===== src/rtl/clk_period_meter.sv =====
// Measures high time, low time and period of a slow asynchronous clock in system-clock cycles,
// and declares lock once consecutive half-periods match the expected value.
module clk_period_meter #(
    parameter int unsigned CNT_W    = 16,
    parameter int unsigned EXP_HALF = 3,
    parameter int unsigned TOL      = 0,
    parameter int unsigned LOCK_N   = 4,
    parameter int unsigned TIMEOUT  = 64
) (
    input  logic             clk,
    input  logic             rst_n,
    input  logic             in_clk,
    input  logic             enable,
    output logic [CNT_W-1:0] high_cnt,
    output logic [CNT_W-1:0] low_cnt,
    output logic [CNT_W:0]   period,
    output logic             meas_valid,
    output logic             locked,
    output logic             err
);

    localparam int unsigned MatchW  = $clog2(LOCK_N + 1);
    localparam int unsigned LoBound = (EXP_HALF > TOL) ? EXP_HALF - TOL : 0;
    localparam int unsigned HiBound = EXP_HALF + TOL;

    localparam logic [CNT_W-1:0]  CntMax     = '1;
    localparam logic [CNT_W-1:0]  TimeoutVal = CNT_W'(TIMEOUT);
    localparam logic [MatchW-1:0] LockVal    = MatchW'(LOCK_N);

    typedef enum logic [1:0] {StIdle, StAcq, StRun} state_e;

    state_e              state_q, state_d;
    logic                sync1_q, sync2_q, hist_q;
    logic [CNT_W-1:0]    cnt_q, cnt_d;
    logic [MatchW-1:0]   match_q, match_d;
    logic                have_high_q, have_high_d;
    logic [CNT_W-1:0]    high_cnt_q, high_cnt_d;
    logic [CNT_W-1:0]    low_cnt_q, low_cnt_d;
    logic [CNT_W:0]      period_q, period_d;
    logic                meas_valid_q, meas_valid_d;
    logic                locked_q, locked_d;
    logic                err_q, err_d;

    logic                edge_det;
    logic                fall;
    logic [CNT_W-1:0]    cnt_inc;
    logic [MatchW-1:0]   match_inc;
    logic [31:0]         cnt_ext;
    logic                in_win;
    logic [CNT_W:0]      sum;

    assign edge_det  = sync2_q ^ hist_q;
    assign fall      = edge_det & ~sync2_q;
    assign cnt_inc   = (cnt_q == CntMax) ? cnt_q : cnt_q + 1'b1;
    assign match_inc = (match_q == LockVal) ? match_q : match_q + 1'b1;
    assign cnt_ext   = 32'(cnt_q);
    // A saturated count is never a valid half-period, whatever the window.
    assign in_win    = (cnt_ext >= LoBound) && (cnt_ext <= HiBound) && (cnt_q != CntMax);
    assign sum       = {1'b0, high_cnt_q} + {1'b0, cnt_q};

    always_comb begin
        state_d      = state_q;
        cnt_d        = cnt_q;
        match_d      = match_q;
        have_high_d  = have_high_q;
        high_cnt_d   = high_cnt_q;
        low_cnt_d    = low_cnt_q;
        period_d     = period_q;
        meas_valid_d = 1'b0;
        locked_d     = locked_q;
        err_d        = 1'b0;

        if (!enable) begin
            state_d     = StIdle;
            cnt_d       = '0;
            match_d     = '0;
            have_high_d = 1'b0;
            locked_d    = 1'b0;
        end else begin
            unique case (state_q)
                StIdle: begin
                    state_d = StAcq;
                    cnt_d   = '0;
                end
                StAcq, StRun: begin
                    if (edge_det) begin
                        cnt_d = CNT_W'(1);
                        if (state_q == StAcq) begin
                            // Preceding level is partial, so the first edge only starts timing.
                            state_d = StRun;
                        end else begin
                            if (fall) begin
                                high_cnt_d  = cnt_q;
                                have_high_d = 1'b1;
                            end else begin
                                low_cnt_d = cnt_q;
                                if (have_high_q) begin
                                    period_d     = sum;
                                    meas_valid_d = 1'b1;
                                end
                            end
                            if (in_win) begin
                                match_d  = match_inc;
                                locked_d = (match_inc == LockVal);
                            end else begin
                                match_d  = '0;
                                locked_d = 1'b0;
                                err_d    = 1'b1;
                            end
                        end
                    end else begin
                        cnt_d = cnt_inc;
                        // cnt keeps counting past TIMEOUT, so this fires once per drop-out.
                        if (cnt_q == TimeoutVal) begin
                            err_d       = 1'b1;
                            locked_d    = 1'b0;
                            match_d     = '0;
                            have_high_d = 1'b0;
                            state_d     = StAcq;
                        end
                    end
                end
                default: state_d = StIdle;
            endcase
        end
    end

    always_ff @(posedge clk or negedge rst_n) begin
        if (!rst_n) begin
            sync1_q      <= 1'b0;
            sync2_q      <= 1'b0;
            hist_q       <= 1'b0;
            state_q      <= StIdle;
            cnt_q        <= '0;
            match_q      <= '0;
            have_high_q  <= 1'b0;
            high_cnt_q   <= '0;
            low_cnt_q    <= '0;
            period_q     <= '0;
            meas_valid_q <= 1'b0;
            locked_q     <= 1'b0;
            err_q        <= 1'b0;
        end else begin
            sync1_q      <= in_clk;
            sync2_q      <= sync1_q;
            hist_q       <= sync2_q;
            state_q      <= state_d;
            cnt_q        <= cnt_d;
            match_q      <= match_d;
            have_high_q  <= have_high_d;
            high_cnt_q   <= high_cnt_d;
            low_cnt_q    <= low_cnt_d;
            period_q     <= period_d;
            meas_valid_q <= meas_valid_d;
            locked_q     <= locked_d;
            err_q        <= err_d;
        end
    end

    assign high_cnt   = high_cnt_q;
    assign low_cnt    = low_cnt_q;
    assign period     = period_q;
    assign meas_valid = meas_valid_q;
    assign locked     = locked_q;
    assign err        = err_q;

endmodule


===== config.mk =====
export PLATFORM = asap7
export DESIGN_NAME = clk_period_meter
export DESIGN_NICKNAME = d
export VERILOG_FILES = /design/src/rtl/clk_period_meter.sv
export SDC_FILE = /design/constraint.sdc
export NUM_CORES = 1
export LEC_CHECK = 0
export BUFFER_PORTS_ARGS = -buffer_cell BUFx2_ASAP7_75t_R
export CAP_MARGIN = 20
export CORE_MARGIN = 1.5
export CORE_UTILIZATION = 40
export CORNER = BC
export CTS_CLUSTER_DIAMETER = 15
export CTS_CLUSTER_SIZE = 28
export DETAILED_ROUTE_END_ITERATION = 12
export PLACE_DENSITY_LB_ADDON = 0.2
export SLEW_MARGIN = 20
export SYNTH_ARGS = -nofsm -noshare
export SYNTH_HDL_FRONTEND = slang
export SYNTH_SLANG_ARGS = --single-unit

===== constraint.sdc =====
# times in ps, capacitances in fF
create_clock -name clk -period 355 [get_ports clk]
set_input_delay 53.25 -clock clk [delete_from_list [all_inputs] [get_ports clk]]
set_output_delay 53.25 -clock clk [all_outputs]
set_load 3 [all_outputs]

==> summary.txt <==
Status = completed
Clock Skew = 2.84 ps
Final worst slack = 78.5 ps
R2r setup slk = 79 ps
Synth Instances = 506
Multi-input logic area = 34.1 µm²
YS warnings = 1
Routed WL = 1370 µm
CP max FO = 12
Fmax = 3.62 GHz
Routability congestion estimate from global placement = 0.545
Area growth, synth to finish = 14.0%
First-pass GRT wire length = 2150 µm
R2R Path End = period[16]
Hold path endpoint = sync1_q
Tcrit/Tclk final = 0.779
Num ports = 56
Min Tclk post-route = 276 ps
Share of layout cells above drive strength 1 = 0.388
Die height = 16.2 µm
CTS sink count = 77
DR pass1 iterations = 3
TritonCTS clock tree = done
Largest net degree at the start of global routing = 50
Final non-filler cell total = 720
Residual DRC = 0
Synth top area cells = DFFASRHQNx1, OA21x2, NAND2x1
GR peak layer = M2
Worst vdd ir = 2680 µV
Number of global-route vias before repair = 4207
Power density cells = 14800 nW/µm²
Clock Root Buffer = BUFx4
Async S/R FF share, synth = 1.00
M2 wire length = 547 µm
Sequential share of the synthesized area = 0.420
Die span in x = 16.2 µm
Fin nets = 625
Hold WC Path Type = in -> reg
Final core occ = 0.466
Delay-heaviest family, CP = adder cells
Most used cell, CP = MAJx2
Worst Max-Slew Pin Slew = 172 ps
Synth Flop Type = DFFASRHQNx1
P_leak = 42.8 nW
WHS Path Cells = 2
Arrival @ worst endpoint = 310 ps
GRT M4 Usage = 0.0165
Slew Limit Fails = 0
Max clock buf depth = 2
Diodes inserted = 0
Worst skew pair latency = 48 ps
Kind of critical path = reg -> reg
CTS Buf Count = 9
M2 usage = 0.151
WL/cell = 1.90 µm
MaxCap Viol Count = 0
Yosys reg bits = 77
Mapped Area = 69.5 µm²
PortBufs = 55
Required @ worst endpoint = 388 ps
GRT Overall Usage = 0.0636
Hold Path Origin = in_clk
Yosys top cell by area = DFFASRHQNx1
Crit path launch type = flop
DR WL M3 = 664 µm
Fillers = 896
Post-synth cell types = 37
Final setup vio count = 0
Via count = 4746
Commonest cells after routing, fill and taps aside = DFFASRHQNx1, TIEHIx1, INVx1
Critical R2R Launch = cnt_q[0]
Register area = 29.2 µm²
Placed Instances = 704
Crit-path cells = NOR2x1 -> FAx1 -> MAJx2 -> MAJx2 -> OA211x2 -> OA31x2 -> OR4x1 -> AOI22x1
Register-to-Register Path Depth = 8
Initial Utilization = 0.409
DR vias/cell = 6.59
Worst Setup End Kind = flop
Critical Path Max Stage Delay = 71 ps
Cell depth of the worst setup path = 8
Setup WS pre-CTS = 83.6 ps
Core outline area = 170 µm²
H-tree depth = 3
Routed Antenna Nets = 0
DR WL M4 = 119 µm
Clk pin slew, worst setup/hold paths = 18 ps
GRT overflow = 0
Synth Area per Inst = 0.137 µm²
RSZ-0062 raised after global routing = false
Bufs and invs on worst path = 0
DRT iter0 DRCs = 99
Total power = 0.00118 W
Final setup TNS = 0 ps
Worst slew margin = 0.464
Routing usage on M3 = 0.123
DP Wirelength = 1020 µm
Final hold vios = 0
Critical path's slowest cell = DFFASRHQNx1
Die ar. = 262 µm²
FP Rows = 48
Post-synth top area share = 0.420
routing by layer:
layer | up-vias | share of wire
M3 | 276 | 0.49
M2 | 2622 | 0.40
M1 | 1809 | -
M4 | 39 | 0.087
M6 | 0 | 0
M5 | 0 | 0.026
M7 | - | 0
per-stage QoR:
step / hold WS (ps) / cell area, µm²
floorplan: 30.8 / 72.9
global placement: 30.9 / 77.4
detailed placement: 31.3 / 77.4
CTS: 1.27 / 79.2
global route: 11.7 / 79.3
finish: 15.1 / 79.3
cell usage after synthesis (3+ instances only):
cell type,number
XNOR2x2,18
AND5x1,3
NOR2x1,7
AND4x1,6
OR5x1,5
MAJx2,11
OAI21x1,16
DFFASRHQNx1,77
OR4x1,7
BUFx3,7
AOI21x1,3
OR3x1,17
NAND2x1,45
AOI22x1,3
INVx1,73
AND3x1,11
OR2x2,27
AND2x2,12
BUFx2,25
XOR2x2,13
OA211x2,8
OA21x2,68
AO21x1,24
worst reg2reg max path, stage delays in order, from the launching register on:
cell	delay (ps)
DFFASRHQNx1	71
NOR2x1	26
FAx1	25
MAJx2	26
MAJx2	23
OA211x2	27
OA31x2	23
OR4x1	29
AOI22x1	11
state kept, by name, summed over array words and instances, names as in the netlist:
register / count
sync1_q: 1
hist_q: 1
low_cnt: 16
have_high_q: 1
period: 17
err: 1
sync2_q: 1
locked: 1
cnt_q: 16
match_q: 3
state_q: 2
high_cnt: 16
meas_valid: 1
power breakdown:
part | switching, W | total (W) | internal, W
Clock | 0.000111 | 0.000235 | 0.000124
Sequential | 0.0000854 | 0.000434 | 0.000349
Combinational | 0.000242 | 0.000508 | 0.000266
Total | 0.000438 | 0.00118 | 0.000740
cell families (layout without fill, tap and decap cells):
group                    Yosys count  count (layout)  share of synthesized area
other                              1              77                   0.000629
XOR/XNOR                          31              31                     0.0715
AO/OA/AOI/OAI                    133             133                      0.208
AND/OR/NAND/NOR                  142             142                      0.187
flip-flops                        77              77                      0.420
adder cells (fa/ha/maj)           12              12                     0.0237
buffers and inverters            110             152                     0.0893
worst max path at each step:
stage,startpoint,endpoint,slack [ps]
after floorplan,cnt_q[0],period[16],101
after global placement,cnt_q[0],period[16],87
after detailed placement,cnt_q[0],period[16],84
after CTS,cnt_q[0],period[16],80
after global routing,cnt_q[0],period[16],73
final,cnt_q[0],period[16],79
cell type report:
type | instances | share of cell area
sequential | 77 | 0.368
inverter | 74 | 0.0410
timing repair buffer | 63 | 0.0599
multi-input combinational | 318 | 0.430
tie | 77 | 0.0425
clock buffer | 15 | 0.0230
tap | 96 | 0.0353
timing repair:
action,in CTS,in global routing
setup buffers,0,0
hold buffers,0,1
gates resized for setup,0,0
endpoints found under the hold margin,0,1
No activity file was read; power rests on OpenSTA's default activity.
